**src/rtl/ifu_fetch.sv**
```systemverilog
// ifu_fetch: owns the fetch PC and issues single-outstanding word reads to
// instruction memory. Returned words are buffered in a small FIFO and
// presented to the decoder as {inst, inst_pc, inst_err}.
//
//   state  | meaning
//   -------+-----------------------------------------------------------
//   S_IDLE | no request in flight; waiting for FIFO space
//   S_REQ  | request presented, address held stable until accepted
//   S_WAIT | request accepted, waiting for the single response
module ifu_fetch #(
  parameter logic [31:0] RESET_PC   = 32'h8000_0000,
  parameter int          FIFO_DEPTH = 2
) (
  input  logic        clk,
  input  logic        rst,
  input  logic        redirect_valid,
  input  logic [31:0] redirect_pc,
  output logic        imem_req_valid,
  input  logic        imem_req_ready,
  output logic [31:0] imem_req_addr,
  input  logic        imem_resp_valid,
  input  logic [31:0] imem_resp_data,
  input  logic        imem_resp_err,
  output logic        inst_valid,
  input  logic        inst_ready,
  output logic [31:0] inst,
  output logic [31:0] inst_pc,
  output logic        inst_err
);

  localparam int AW = (FIFO_DEPTH > 1) ? $clog2(FIFO_DEPTH) : 1;
  localparam int CW = AW + 1;
  localparam logic [CW-1:0] DEPTH_C = CW'(FIFO_DEPTH);

  typedef enum logic [1:0] {
    S_IDLE = 2'd0,
    S_REQ  = 2'd1,
    S_WAIT = 2'd2
  } state_t;

  state_t        state;
  state_t        state_next;

  logic [31:0]   fetch_pc;
  logic [31:0]   fetch_pc_next;
  logic [31:0]   req_pc;
  logic [31:0]   redir_pc;
  logic          drop;
  logic          drop_next;

  logic [CW-1:0] count;
  logic [CW-1:0] count_next;
  logic [AW-1:0] rd_ptr;
  logic [AW-1:0] wr_ptr;
  logic [31:0]   pc_q   [FIFO_DEPTH];
  logic [31:0]   data_q [FIFO_DEPTH];
  logic          err_q  [FIFO_DEPTH];

  logic          pop;
  logic          push;
  logic          resp_fire;
  logic          space;
  logic          load_req;

  // Low address bits of a redirect target are forced to zero.
  logic          unused_redirect_lsbs;
  assign unused_redirect_lsbs = ^redirect_pc[1:0];
  assign redir_pc = {redirect_pc[31:2], 2'b00};

  // Head of the FIFO; fields read as zero while the buffer is empty.
  assign inst_valid = (count != '0);
  assign inst       = inst_valid ? data_q[rd_ptr] : 32'd0;
  assign inst_pc    = inst_valid ? pc_q[rd_ptr]   : 32'd0;
  assign inst_err   = inst_valid ? err_q[rd_ptr]  : 1'b0;

  // Per-cycle events, post-update occupancy and the next fetch address.
  // A response coinciding with a redirect is discarded, as is any response
  // whose request was overtaken by a redirect (drop set).
  always_comb begin
    pop        = inst_valid & inst_ready;
    resp_fire  = (state == S_WAIT) & imem_resp_valid;
    push       = resp_fire & ~drop & ~redirect_valid;
    count_next = count;
    if (redirect_valid) begin
      count_next = '0;
    end else begin
      count_next = count + CW'(push) - CW'(pop);
    end
    space = (count_next < DEPTH_C);
    fetch_pc_next = fetch_pc;
    if (redirect_valid) begin
      fetch_pc_next = redir_pc;
    end else if (push) begin
      fetch_pc_next = req_pc + 32'd4;
    end
  end

  // FSM state register.
  always_ff @(posedge clk or negedge rst) begin
    if (!rst) begin
      state <= S_IDLE;
    end else begin
      state <= state_next;
    end
  end

  // Next-state logic; load_req marks entry into S_REQ with a fresh address.
  always_comb begin
    state_next = state;
    load_req   = 1'b0;
    unique case (state)
      S_IDLE: begin
        if (space) begin
          state_next = S_REQ;
          load_req   = 1'b1;
        end
      end
      S_REQ: begin
        if (imem_req_ready) begin
          state_next = S_WAIT;
        end
      end
      S_WAIT: begin
        if (imem_resp_valid) begin
          if (space) begin
            state_next = S_REQ;
            load_req   = 1'b1;
          end else begin
            state_next = S_IDLE;
          end
        end
      end
      default: begin
        state_next = S_IDLE;
      end
    endcase
  end

  // Drop tracking: a redirect with a request presented or in flight marks
  // that transaction stale; its response retires it and clears the flag.
  // A redirect landing on the response cycle itself needs no flag because
  // that response is discarded directly.
  always_comb begin
    drop_next = drop;
    if (resp_fire) begin
      drop_next = 1'b0;
    end else if (redirect_valid && (state != S_IDLE)) begin
      drop_next = 1'b1;
    end
  end

  // Fetch PC, captured request PC and drop flag.
  always_ff @(posedge clk or negedge rst) begin
    if (!rst) begin
      fetch_pc <= RESET_PC;
      req_pc   <= 32'd0;
      drop     <= 1'b0;
    end else begin
      fetch_pc <= fetch_pc_next;
      drop     <= drop_next;
      if ((state == S_REQ) && imem_req_ready) begin
        req_pc <= imem_req_addr;
      end
    end
  end

  // Registered request channel; the address only changes on entry to S_REQ,
  // so it stays put across redirects until the memory accepts it.
  always_ff @(posedge clk or negedge rst) begin
    if (!rst) begin
      imem_req_valid <= 1'b0;
      imem_req_addr  <= 32'd0;
    end else begin
      imem_req_valid <= (state_next == S_REQ);
      if (load_req) begin
        imem_req_addr <= fetch_pc_next;
      end
    end
  end

  // FIFO pointers and occupancy; a redirect flushes everything.
  always_ff @(posedge clk or negedge rst) begin
    if (!rst) begin
      count  <= '0;
      rd_ptr <= '0;
      wr_ptr <= '0;
    end else begin
      count <= count_next;
      if (redirect_valid) begin
        rd_ptr <= '0;
        wr_ptr <= '0;
      end else begin
        if (push) begin
          wr_ptr <= wr_ptr + AW'(1);
        end
        if (pop) begin
          rd_ptr <= rd_ptr + AW'(1);
        end
      end
    end
  end

  // FIFO storage written with the request PC and the returned word.
  always_ff @(posedge clk or negedge rst) begin
    if (!rst) begin
      for (int i = 0; i < FIFO_DEPTH; i++) begin
        pc_q[i]   <= 32'd0;
        data_q[i] <= 32'd0;
        err_q[i]  <= 1'b0;
      end
    end else if (push) begin
      pc_q[wr_ptr]   <= req_pc;
      data_q[wr_ptr] <= imem_resp_data;
      err_q[wr_ptr]  <= imem_resp_err;
    end
  end

endmodule

```
**config.mk**
```make
export PLATFORM = asap7
export DESIGN_NAME = ifu_fetch
export DESIGN_NICKNAME = d
export VERILOG_FILES = /design/src/rtl/ifu_fetch.sv
export SDC_FILE = /design/constraint.sdc
export NUM_CORES = 1
export LEC_CHECK = 0
export ABC_CLOCK_PERIOD_IN_PS = 597
export BUFFER_PORTS_ARGS = -buffer_cell BUFx2_ASAP7_75t_R
export CORE_AREA = 2.5 2.5 22.8 18.9
export CORNER = WC
export CTS_CLUSTER_DIAMETER = 25
export DETAILED_ROUTE_END_ITERATION = 7
export DIE_AREA = 0 0 25.3 21.4
export GPL_TIMING_DRIVEN = 0
export PLACE_DENSITY = 0.79
export SLEW_MARGIN = 20
export SYNTH_ARGS = -nofsm -noshare
export SYNTH_HDL_FRONTEND = slang
export SYNTH_SLANG_ARGS = --single-unit
```
**constraint.sdc**
```tcl
# times in ps, capacitances in fF
create_clock -name clk -period 597 [get_ports clk]
set_clock_uncertainty 20 [all_clocks]
set_input_delay 0 -clock clk [delete_from_list [all_inputs] [get_ports clk]]
set_output_delay 0 -clock clk [all_outputs]
set_load 2 [all_outputs]
```
## Word level (Yosys, flattened, before mapping)

Cells that the tools add are included.

| cells by class | value |
|---|---|
| reduce and logical (&&, ||, !) cells | 9 |
| bitwise operators | 8 |
| magnitude comparators | 4 |
| equal/unequal tests | 3 |
| multiplexer cells | 36 |
| $add $sub $neg | 5 |

Operators with widths:

| cell | number |
|---|---|
| 2-to-1 mux 32 bit | 11 |
| bitwise mux 64 bit | 2 |
| adder 32 x 3 -> 32 bit, second input constant | 1 |
| demux 32 bit (select 1 bit) | 1 |
| 2-to-1 mux 1 bit | 14 |
| nonzero test 2 bit | 5 |
| 2-to-1 mux 2 bit | 4 |
| one-hot mux 2 bit (3 select lines) | 1 |
| AND 1 bit | 4 |
| == test 2 x 1 -> 1 bit, second input constant | 2 |
| greater-or-equal comparator 2 bit, second input constant | 2 |
| inverter 1 -> 2 bit | 2 |
| logical AND 1 bit | 3 |
| adder 1 bit, second input constant | 2 |
| adder 2 x 1 -> 2 bit | 1 |
| bitwise mux 2 bit | 1 |
| == test 2 bit, second input constant | 1 |
| logical NOT 2 bit | 1 |
| less-than comparator 2 x 1 -> 1 bit, second input constant | 1 |
| less-than comparator 2 bit, second input constant | 1 |
| inverter 1 bit | 2 |
| one-hot mux 1 bit (2 select lines) | 1 |
| subtractor 2 x 1 -> 2 bit | 1 |
| demux 1 bit (select 1 bit) | 1 |

| storage, ports and cells | value |
|---|---|
| output and inout bits | 99 |
| register bits after elaboration | 234 |

## Longest topological paths before layout

Gate-level depths: netlist of the first run.

| logic depth | value |
|---|---|
| depth after elaboration | 12 |
| depth in mapped cells | 8 |
| depth with buffers taken out | 5 |

## Worst setup path after synthesis of the first run

OpenSTA, ideal clock, no wires.

| timing | value |
|---|---|
| path kind | reg-to-reg |
| from | register req_pc[9] |
| to | register imem_req_addr[26] |
| setup slack | 74.2 ps |
| library setup time | 39.3 ps |
| period minus slack after synthesis | 522.8 ps |
| cell stages (with the launch flop) | 7 |
| data arrival time | 463.4 ps |
| required time | 537.7 ps |
| cell sequence | DFFASRHQNx1 > OR5x1 > OR4x1 > BUFx6f > OR3x1 > AO221x1 > AOI22x1 |

| between the ends | value |
|---|---|
| longest elaborated chain between the ends | 3 |

RTL lines:

| what | line | source |
|---|---|---|
| start, declared | 46 | `logic [31:0] req_pc;` |
| start signal, assigned | 162 | `req_pc <= imem_req_addr;` |
| adder 32 x 3 -> 32 bit | 94 | `fetch_pc_next = req_pc + 32'd4;` |
| 2-to-1 mux 32 bit | 93 | `end else if (push) begin` |
| 2-to-1 mux 32 bit | 91 | `if (redirect_valid) begin` |
| end signal, assigned | 176 | `imem_req_addr <= fetch_pc_next;` |
| end, declared | 20 | `output logic [31:0] imem_req_addr,` |

No other way between the ends.
A chain may end at the register's enable or synchronous reset.

## Worst setup path after layout of the first run

Same ends and word-level chain as after synthesis.

==> results of run 1 <==
## timing repair
action                     4_1_cts  5_1_grt
hold endpoints to repair       382       21
resized for setup                2        5
setup buffers                    0        4
cloned                           0        0
pin swaps                        0        0
setup endpoints to repair       37       56
hold buffers                   365       22
## per-layer routing
metal	vias up	wire length [microns]	track usage (%)
M1	5461	-	-
M2	8394	1580	24.6
M3	1500	2550	22.9
M4	198	822	3.74
M5	2	217	2.55
M6	0	3	0
M7	-	0	0
## cell usage after synthesis, types with 6 or more instances
cell	instances
OR3x1_ASAP7_75t_R	25
OR5x1_ASAP7_75t_R	6
AO222x2_ASAP7_75t_R	9
AO31x2_ASAP7_75t_R	7
NOR2x1_ASAP7_75t_R	39
AOI21x1_ASAP7_75t_R	28
OA21x2_ASAP7_75t_R	108
DFFASRHQNx1_ASAP7_75t_R	233
OA211x2_ASAP7_75t_R	67
BUFx2_ASAP7_75t_R	159
OAI21x1_ASAP7_75t_R	8
AO22x1_ASAP7_75t_R	12
OR2x2_ASAP7_75t_R	13
AO21x1_ASAP7_75t_R	78
INVx1_ASAP7_75t_R	141
NAND2x1_ASAP7_75t_R	169
OA31x2_ASAP7_75t_R	6
AO221x1_ASAP7_75t_R	7
XOR2x2_ASAP7_75t_R	7
AND3x1_ASAP7_75t_R	65
AND2x2_ASAP7_75t_R	6
OR4x1_ASAP7_75t_R	10
BUFx3_ASAP7_75t_R	6
## cell type report
type | instances | share of cell area (%)
timing repair buffer | 562 | 17.6
inverter | 141 | 2.55
sequential | 233 | 36.5
buffer | 167 | 5.15
clock buffer | 52 | 3.35
tie | 233 | 4.21
multi-input combinational | 692 | 29.3
tap | 120 | 1.44
## final timing paths
check                               endpoint  slack [ps]  cells after the start
setup / recovery           imem_req_addr[26]           9                      6
hold / removal                      state[0]           7                      9
setup reg to reg           imem_req_addr[26]           9                      6
hold reg to reg                  fetch_pc[0]          61                      1
max in group asynchronous       fetch_pc[31]         369                      9
min in group asynchronous         data_q[22]          19                      8
## cells by family after synthesis
| group | after synthesis | share of synthesized area, % |
|---|---|---|
| flops | 233 | 49.7 |
| simple gates | 340 | 17.1 |
| compound gates | 344 | 22.0 |
| other cells | 1 | 0.0246 |
| buf+inv | 308 | 10.4 |
| xor+xnor | 8 | 0.722 |
## worst reg2reg max path, stage by stage (launching register included)
cell and delay (ps):
DFFASRHQNx1_ASAP7_75t_R 134, OR5x1_ASAP7_75t_R 113, OR4x1_ASAP7_75t_R 93, BUFx6f_ASAP7_75t_R 49, OR3x1_ASAP7_75t_R 56, AO221x1_ASAP7_75t_R 57
AOI22x1_ASAP7_75t_R 26
## through the flow
stage / cell area, sq um / power, mW / setup TNS, ps / hold slack [ps]
after detailed placement: 205 / 1.06 / -18.0 / -18.7
after global routing: 242 / 1.48 / 0 / 0.556
final: 242 / 1.44 / 0 / 6.98
after global placement: 204 / 1.05 / -35749 / 16.1
after CTS: 240 / 1.42 / 0 / -45.5
after floorplan: 188 / 0.937 / 0 / -62.8
## power by group through the flow
stage / Clock [mW] / Combinational [mW] / Sequential (mW)
5_1_grt: 0.341 / 0.570 / 0.569
2_1_floorplan: 0 / 0.385 / 0.553
6_report: 0.329 / 0.546 / 0.564
4_1_cts: 0.329 / 0.532 / 0.562
3_3_place_gp: 0 / 0.478 / 0.569
3_5_place_dp: 0 / 0.488 / 0.568
## flip-flops by register name, indices dropped and copies added (netlist names)
| name | flops |
|---|---|
| err_q | 2 |
| data_q | 64 |
| wr_ptr | 1 |
| pc_q | 64 |
| state | 2 |
| fetch_pc | 32 |
| imem_req_addr | 32 |
| count | 2 |
| req_pc | 32 |
| drop | 1 |
| rd_ptr | 1 |
==> results.md, run 1 <==
- Status: finished clean
- Crit path kind: flop to flop
- Switching fraction of total power: about a third
- Util after Layout: 73.8%
- Largest fanout on the critical path: 10
- Fraction of the yosys area taken by sequential cells: about half
- Part of the power in combinational logic: 37.9%
- Core box area: 328 sq um
- Post-route ant nets: 0
- Total of fill cells in the finished design: 1547
- Area share of the leading cell type in the synthesized netlist: 49.7%
- Clock network latency to the later pin of the worst-skew pair: 148 ps
- Starting utilization of the core area: 54.2%
- Setup repair after global routing missed its margin: no
- Share of flip-flops with an asynchronous set or reset: 100%
- Signal arrival time at the worst endpoint: 674 ps
- Fin nets: 2129
- Flip-flop and latch count after synthesis: 233
- Slew of the pin with the lowest slew margin: 123 ps
- Most used DFF post-synth: DFFASRHQNx1_ASAP7_75t_R
- Number of rows in the core area: 60
- Global routing usage summed across all routing layers: 11.0%
- Number of diodes added for antenna fixing: 0
- Launch point of the critical path: req_pc[9]
- Warnings from Yosys: 1
- Clock sink count: around 230
- Setup crit start kind: flop
- Max Fclk: between 1500 and 2000 MHz
- CTS H-tree lvls: 1
- Cell-by-cell trace of the critical path: OR5x1, OR4x1, BUFx6f, OR3x1, AO221x1, AOI22x1
- Share of power burned in the clock network: between 20% and 30%
- Vertical extent of the die: 21.4 microns
- Final clock period utilization by the worst path: 98.5%
- Top Family by Delay on Critical Path: simple AND/OR/NAND/NOR gates
- Most frequent cells in the layout: 721 x BUFx2_ASAP7_75t_R, 233 x DFFASRHQNx1_ASAP7_75t_R, 233 x TIEHIx1_ASAP7_75t_R, 168 x NAND2x1_ASAP7_75t_R, 140 x INVx1_ASAP7_75t_R
- Bufs on Longest Clock Path: 3
- Horizontal extent of the die: 25.3 microns
- Placement-stage worst setup slack: -2.50 ps
- Max-capacitance violation count: 0
- Largest vdd supply drop: 0.00245 V
- Total vias in the final route: 15600
- Cell types with the largest area share after synthesis: DFFASRHQNx1_ASAP7_75t_R 50%, NAND2x1_ASAP7_75t_R 8.3%, BUFx2_ASAP7_75t_R 6.5%
- Critical path capture point type: flop
- PD cells: 5940 mW/mm^2
- Largest net degree at the start of global routing: 60
- Leading cell type in the layout, fill and taps excluded: BUFx2_ASAP7_75t_R
- HPWL after detailed placement: 3390 microns
- Shortest clock period the worst path allows after layout: 588 ps
- Clock buffers created by TritonCTS: 28
- Internal power: 0.939 mW
- Combined area of the multi-input logic cells: a little over 70 sq um
- Reg power frac: between 30% and 40%
- Post-placement cell count: 1757
- Final standard cell count with taps included and fillers excluded: 2200
- Root buf cell: BUFx4_ASAP7_75t_R
- Number of global-route vias before repair: 13900
- Standby leakage power: 2680 nW
- Detailed-route wire length: between 5000 and 6000 microns
- Delay of the slowest cell on the worst path: 134 ps
- # port buffers: roughly 170
- Required time of the critical path: 684 ps
- Count of final max-slew check failures: 0
- Global-route wire length before repair: a little under 8000 microns
- IO Count: 170
- Startpoint of the lowest-slack hold path: imem_req_ready
- Layout Area Growth over Synthesis: 36.2%
- Critical path's slowest cell: DFFASRHQNx1_ASAP7_75t_R
- Area of all sequential standard cells: a little under 90 sq um
- Average wire length per cell after detail routing: between 2 and 2.5 microns
- Synthesized instance count: 1234
- Count of cell types in the netlist: 33
- Remaining global-route overflow: 0
- CP Buf/Inv Count: 1
- Worst-path clk slew: 25 ps
- Mapped Avg Cell Area: 0.144 sq um
- Fraction of layout instances using a drive strength above 1: 48.5%
- Post-synth design cell area: 178 sq um
- Worst slew margin relative to its limit: 61.7%
- Remaining routing DRC violations: 0
- Starting DRT DRC Count: 423
- Final worst setup slack: between 9 and 10 ps
- TritonRoute pass-1 iters: 4
- Clock tree from TritonCTS: built
- Largest area contributor in the netlist: DFFASRHQNx1_ASAP7_75t_R
- Routability cong.: 0.582
- Hold WC Path Type: primary input to flop
- Area of the die: 541 sq um
- Final setup violation count: 0
- Post-DR vias/cell: 7.07
- Hold Vio Cnt, Final: 0
- Power dissipated by switching net loads: 0.496 mW
- Reg2Reg Launch Point: req_pc[9]
(Power assumes the default switching activity.)
==> run 2: changes to the inputs <==
--- a/config.mk
+++ b/config.mk
@@ -7,14 +7,15 @@
 export LEC_CHECK = 0
 export ABC_CLOCK_PERIOD_IN_PS = 597
 export BUFFER_PORTS_ARGS = -buffer_cell BUFx2_ASAP7_75t_R
-export CORE_AREA = 2.5 2.5 22.8 18.9
+export CORE_AREA = 2.5 2.5 22.1 18.4
 export CORNER = WC
 export CTS_CLUSTER_DIAMETER = 25
 export DETAILED_ROUTE_END_ITERATION = 7
-export DIE_AREA = 0 0 25.3 21.4
+export DIE_AREA = 0 0 24.6 20.9
 export GPL_TIMING_DRIVEN = 0
-export PLACE_DENSITY = 0.79
+export PLACE_DENSITY = 0.83
 export SLEW_MARGIN = 20
 export SYNTH_ARGS = -nofsm -noshare
 export SYNTH_HDL_FRONTEND = slang
 export SYNTH_SLANG_ARGS = --single-unit
+export TNS_END_PERCENT = 10
==> run 2 against run 1 <==
Against the previous run: hold slack got worse by 5.3 ps; sequential power about the same; die area decreased by 5.0%; power decreased by 0.39%; largest cell class unchanged.
==> results.md, run 2 (synthesized netlist as in run 1, its figures left out) <==
- Final Hold Slack: 1.65 ps
- Number of global-route vias before repair: approximately 14000
- Critical path's slowest cell: DFFASRHQNx1_ASAP7_75t_R
- Clock tree from TritonCTS: built
- Total negative slack: 0 ps
- Placement-stage worst setup slack: -5.96 ps
- Starting utilization of the core area: approximately three fifths
- Number of rows in the core area: slightly below 60
- Total vias in the final route: 15600
- Delay of the slowest cell on the worst path: roughly 130 ps
- Required time of the critical path: a little under 700 ps
- Largest vdd supply drop: 0.00232 V
- Most frequent cells in the layout: 711 x BUFx2_ASAP7_75t_R, 233 x DFFASRHQNx1_ASAP7_75t_R, 233 x TIEHIx1_ASAP7_75t_R, 168 x NAND2x1_ASAP7_75t_R, 141 x INVx1_ASAP7_75t_R
- Final setup violation count: 0
- Post-placement cell count: 1753
- Clock network latency to the later pin of the worst-skew pair: 150 ps
- PD cells: 5940 mW/mm^2
- Starting DRT DRC Count: 385
- Fin nets: around 2100
- Layout Area Growth over Synthesis: 35.6%
- Max Fclk: ~1700 MHz
- Worst slew margin relative to its limit: 62.2%
- CTS H-tree lvls: 1
- Standby leakage power: 2660 nW
- Setup crit start kind: flop
- Horizontal extent of the die: ~25 microns
- IO Count: 170
- Leading cell type in the layout, fill and taps excluded: BUFx2_ASAP7_75t_R
- HPWL after detailed placement: 3360 microns
- Critical path capture point type: flop
- Bufs on Longest Clock Path: 3
- Number of diodes added for antenna fixing: 0
- Length of routed M4 wiring: 835 microns
- Average wire length per cell after detail routing: 2.38 microns
- Final clock period utilization by the worst path: a little over nine tenths
- Root buf cell: BUFx4_ASAP7_75t_R
- Worst-path clk slew: 26 ps
- Reg2Reg Launch Point: req_pc[10]
- Global-route wire length before repair: 7790 microns
- Area of the die: 514 sq um
- Slew of the pin with the lowest slew margin: 121 ps
- Clock sink count: 233
- Max-capacitance violation count: 0
- Detailed-route wire length: between 5000 and 6000 microns
- Shortest clock period the worst path allows after layout: 589 ps
- Signal arrival time at the worst endpoint: 676 ps
- Fraction of layout instances using a drive strength above 1: approximately half
- Setup repair after global routing missed its margin: no
- Top Family by Delay on Critical Path: simple AND/OR/NAND/NOR gates
- Final standard cell count with taps included and fillers excluded: around 2200
- Length of routed M3 wiring: 2580 microns
- Status: finished clean
- Vertical extent of the die: 20.9 microns
- Core box area: 306 sq um
- Remaining routing DRC violations: 0
- Registers with the most flip-flops: data_q x64, pc_q x64
- Hold WC Path Type: primary input to asynchronous set/reset pin
- Crit path kind: flop to flop
- Cell-by-cell trace of the critical path: OR5x1, OR4x1, BUFx6f, OR3x1, AO221x1, AOI22x1
- Post-DR vias/cell: between 7 and 8
- Largest fanout on the critical path: 10
- Launch point of the critical path: req_pc[10]
- Global routing usage summed across all routing layers: 11.7%
- Routability cong.: 0.580
- CP Buf/Inv Count: 1
- Routed M2 length: 1560 microns
- Final worst setup slack: 8.31 ps
- Largest net degree at the start of global routing: between 50 and 60
- # port buffers: ~170
- Post-route ant nets: 0
- Count of final max-slew check failures: 0
- Clock buffers created by TritonCTS: 28
- TritonRoute pass-1 iters: 4
- Remaining global-route overflow: 0
- Hold Vio Cnt, Final: 0
[run 2: metrics by stage]
stage / total power [mW] / instance area (sq um) / utilization [%]
after global placement: 1.04 / 203 / 66.5
after CTS: 1.41 / 240 / 78.4
after floorplan: 0.937 / 188 / -
after detailed placement: 1.05 / 205 / 67.1
after global routing: 1.47 / 241 / 78.8
final: 1.43 / 241 / 78.8
[run 2: final timing paths]
| path | end | slack, ps | cells past startpoint |
|---|---|---|---|
| worst max-delay path | imem_req_addr[26] | 8 | 6 |
| worst min-delay path | data_q[21] | 2 | 7 |
| worst max register to register | imem_req_addr[26] | 8 | 6 |
| worst min register to register | fetch_pc[1] | 60 | 1 |
| max in group asynchronous | fetch_pc[31] | 384 | 8 |
| min in group clk | fetch_pc[30] | 3 | 7 |
[run 2: power by group]
part           leakage [nW]  switching (mW)  total [mW]  internal, mW
Clock                   146           0.130       0.324         0.194
Combinational          1950           0.271       0.545         0.272
Sequential              567          0.0965       0.564         0.467
Total                  2660           0.497        1.43         0.933
[run 2: worst register-to-register path: stages (launching register included)]
cell and delay (ps):
DFFASRHQNx1_ASAP7_75t_R 134, OR5x1_ASAP7_75t_R 109, OR4x1_ASAP7_75t_R 94, BUFx6f_ASAP7_75t_R 49, OR3x1_ASAP7_75t_R 55, AO221x1_ASAP7_75t_R 59, AOI22x1_ASAP7_75t_R 27
[run 2: timing repair]
item / in CTS / in global routing
endpoints found under the hold margin: 382 / 14
hold buffers: 364 / 13
setup endpoints to repair: 41 / 64
setup buffers: 0 / 3
resized for setup: 2 / 3
pin swaps: 0 / 1
[run 2: routing by layer]
metal	part of all wire (%)	GRT usage, %
M2	30	25.8
M3	50	24.6
M6	0	0
M5	4.2	2.76
M7	0	0
M4	16	3.76
[run 2: layout make-up]
cell class | instances | area [sq um]
Tie cell | 233 | 10.2
Multi-Input combinational cell | 692 | 70.9
Sequential cell | 233 | 88.3
Inverter | 141 | 6.17
Tap cell | 116 | 3.38
Fill cell | 1326 | 65.0
Clock inverter | 1 | 0.0729
Buffer | 167 | 12.5
Clock buffer | 51 | 7.87
Timing Repair Buffer | 551 | 41.7
==> run 3: changes to the inputs <==
--- a/config.mk
+++ b/config.mk
@@ -6,14 +6,14 @@
 export NUM_CORES = 1
 export LEC_CHECK = 0
 export ABC_CLOCK_PERIOD_IN_PS = 597
-export BUFFER_PORTS_ARGS = -buffer_cell BUFx2_ASAP7_75t_R
-export CORE_AREA = 2.5 2.5 22.1 18.4
+export CORE_AREA = 2.5 2.5 21.9 18.2
 export CORNER = WC
 export CTS_CLUSTER_DIAMETER = 25
 export DETAILED_ROUTE_END_ITERATION = 7
-export DIE_AREA = 0 0 24.6 20.9
+export DIE_AREA = 0 0 24.4 20.7
+export DONT_BUFFER_PORTS = 1
 export GPL_TIMING_DRIVEN = 0
-export PLACE_DENSITY = 0.83
+export PLACE_DENSITY = 0.8
 export SLEW_MARGIN = 20
 export SYNTH_ARGS = -nofsm -noshare
 export SYNTH_HDL_FRONTEND = slang
==> run 3 against run 2 <==
Against the previous run: combinational power fell by 4.4%; power fell by 4.3%; routed wire length grew 1.0%; count of clock-buffer cells in the layout down 7; highest routed layer is now M6; non-clock buffer count is 55 lower; via count is 0.74% lower; core utilization is 0.39 points higher; largest power group unchanged; the flow now finishes with violations (setup timing); sequential share of layout area increased by 0.88 points; die area down 1.8%; sequential cell count stayed put.
==> results.md, run 3 (synthesized netlist as in run 1, its figures left out) <==
- Status: finished with violations
- Failing checks: setup timing
- Global-route wire length before repair: between 7000 and 8000 microns
- Combined area of the multi-input logic cells: about 71 sq um
- Registers with the most flip-flops: data_q x64, pc_q x64
- # port buffers: 0
- Setup crit start kind: flop
- Switching fraction of total power: 35.8%
- Post-route ant nets: 0
- Total of fill cells in the finished design: 1303
- Max Fclk: 1670 MHz
- Final worst setup slack: -1.91 ps
- Starting utilization of the core area: between 50% and 60%
- Part of the power in combinational logic: 38.0%
- Fraction of layout instances using a drive strength above 1: 46.6%
- Number of global-route vias before repair: 12900
- Clock buffers created by TritonCTS: 28
- Final standard cell count with taps included and fillers excluded: 2122
- Clock sink count: 233
- Total vias in the final route: 15500
- Hold WC Path Type: primary input to flop
- Signal arrival time at the worst endpoint: around 690 ps
- Most frequent cells in the layout: 660 x BUFx2_ASAP7_75t_R, 233 x DFFASRHQNx1_ASAP7_75t_R, 233 x TIEHIx1_ASAP7_75t_R, 168 x NAND2x1_ASAP7_75t_R, 141 x INVx1_ASAP7_75t_R
- Leading cell type in the layout, fill and taps excluded: BUFx2_ASAP7_75t_R
- Area of all sequential standard cells: 88.3 sq um
- Critical path capture point type: flop
- Worst slew margin relative to its limit: about 58%
- Average wire length per cell after detail routing: 2.47 microns
- Starting DRT DRC Count: 447
- Count of cells along the worst hold path: 7
- Placement-stage worst setup slack: -3.68 ps
- Fin nets: roughly 2100
- Worst-path clk slew: between 20 and 25 ps
- Area of the die: a little over 500 sq um
- Post-DR vias/cell: 7.30
- Number of rows in the core area: 57
- Capture point of the worst path: imem_req_addr[21]
- Remaining routing DRC violations: 0
- Crit path kind: flop to flop
- PD cells: 5820 mW/mm^2
- Count of final max-slew check failures: 0
- Root buf cell: BUFx4_ASAP7_75t_R
- Slew of the pin with the lowest slew margin: 136 ps
- Global routing usage summed across all routing layers: 11.0%
- Count of cells along the worst register-to-register path: 7
- Vertical extent of the die: 20.7 microns
- Largest fanout on the critical path: 8
- Bufs on Longest Clock Path: 3
- Core box area: 298 sq um
- Post-placement cell count: 1580
- Worst reg2reg setup slack: -2 ps
- IO Count: between 150 and 200
- Reg2Reg Launch Point: req_pc[9]
- Clock tree from TritonCTS: built
- Hold Vio Cnt, Final: 0
- Clock network latency to the later pin of the worst-skew pair: ~150 ps
- Total negative slack: -1.91 ps
- Number of diodes added for antenna fixing: 0
- Largest vdd supply drop: 0.00230 V
- Layout Area Growth over Synthesis: 32.5%
- Launch point of the critical path: req_pc[9]
- Shortest clock period the worst path allows after layout: 599 ps
- Share of power burned in the clock network: 20.8%
- Final setup violation count: 1
- Largest net degree at the start of global routing: 229
- Standby leakage power: 2540 nW
- HPWL after detailed placement: 3190 microns
- Remaining global-route overflow: 0
- Final Hold Slack: 7.58 ps
- TritonRoute pass-1 iters: 4
- Max-capacitance violation count: 0
- Required time of the critical path: 688 ps
- Final clock period utilization by the worst path: 100%
- CTS H-tree lvls: 1
- Detailed-route wire length: 5250 microns
- Internal power: 0.877 mW
- Destination of the worst register-to-register timing path: imem_req_addr[21]
- Reg power frac: 41.2%
- Routability cong.: 0.568
- Power dissipated by switching net loads: ~0.5 mW
- Horizontal extent of the die: 24.4 microns
run 3: cell count changes in the layout (fill, tap and decap cells not counted):
cell | previous run | this run
BUFx10_ASAP7_75t_R | 3 | 0
BUFx16f_ASAP7_75t_R | 0 | 1
BUFx2_ASAP7_75t_R | 711 | 660
BUFx24_ASAP7_75t_R | 4 | 3
BUFx3_ASAP7_75t_R | 9 | 7
BUFx8_ASAP7_75t_R | 37 | 31
INVx5_ASAP7_75t_R | 0 | 1
run 3: what timing repair did:
item / 4_1_cts / 5_1_grt
pin swaps: 0 / 3
setup buffers: 0 / 3
cloned: 0 / 0
setup endpoints to repair: 30 / 73
endpoints found under the hold margin: 394 / 283
hold buffers: 326 / 164
run 3: area by class of cell:
cell class	count	area share, %
well taps	114	1.41
multi-input cells	692	30.1
repair buffers	496	15.9
flip-flops and latches	233	37.5
plain buffers	167	5.28
inverters	141	2.62
clock buffers	44	2.74
clock inverters	2	0.0743
tie cells	233	4.33
run 3: worst max-delay path, cell delays in order (launching register included):
cell	delay [ps]
DFFASRHQNx1_ASAP7_75t_R	138
OR5x1_ASAP7_75t_R	109
OR3x1_ASAP7_75t_R	56
BUFx3_ASAP7_75t_R	42
OR4x1_ASAP7_75t_R	71
AO221x1_ASAP7_75t_R	60
AOI22x1_ASAP7_75t_R	27
BUFx2_ASAP7_75t_R	34
run 3: power by group through the flow:
stage	sequential, mW	clock [mW]	combinational, mW
2_1_floorplan	0.553	0	0.385
3_3_place_gp	0.566	0	0.433
3_5_place_dp	0.568	0	0.439
4_1_cts	0.562	0.283	0.486
5_1_grt	0.569	0.296	0.541
6_report	0.565	0.285	0.521
run 3: how the worst min path moves through the flow:
stage | from | to
detailed placement | rst | data_q[20]
CTS | imem_req_ready | state[0]
floorplan | rst | fetch_pc[31]
global placement | rst | data_q[20]
global route | redirect_pc[8] | fetch_pc[8]
finish | redirect_pc[13] | fetch_pc[13]
run 3: metrics by stage:
| step | area (sq um) | power (mW) | utilization [%] |
|---|---|---|---|
| after floorplan | 188 | 0.937 | - |
| after global placement | 191 | 0.999 | 64.3 |
| after detailed placement | 191 | 1.01 | 64.3 |
| after CTS | 222 | 1.33 | 74.5 |
| after global routing | 235 | 1.41 | 79.1 |
| final | 235 | 1.37 | 79.1 |
run 3: per-layer routing:
| metal | vias to the layer above | track usage (%) | wire, microns | share of wire, % |
|---|---|---|---|---|
| M7 | - | 0 | 0 | 0 |
| M6 | 0 | 0 | 1 | 0.019 |
| M5 | 2 | 3.20 | 300 | 5.7 |
| M4 | 231 | 3.71 | 845 | 16 |
| M3 | 1642 | 22.0 | 2560 | 49 |
| M2 | 8284 | 25.1 | 1550 | 29 |
| M1 | 5323 | - | - | - |
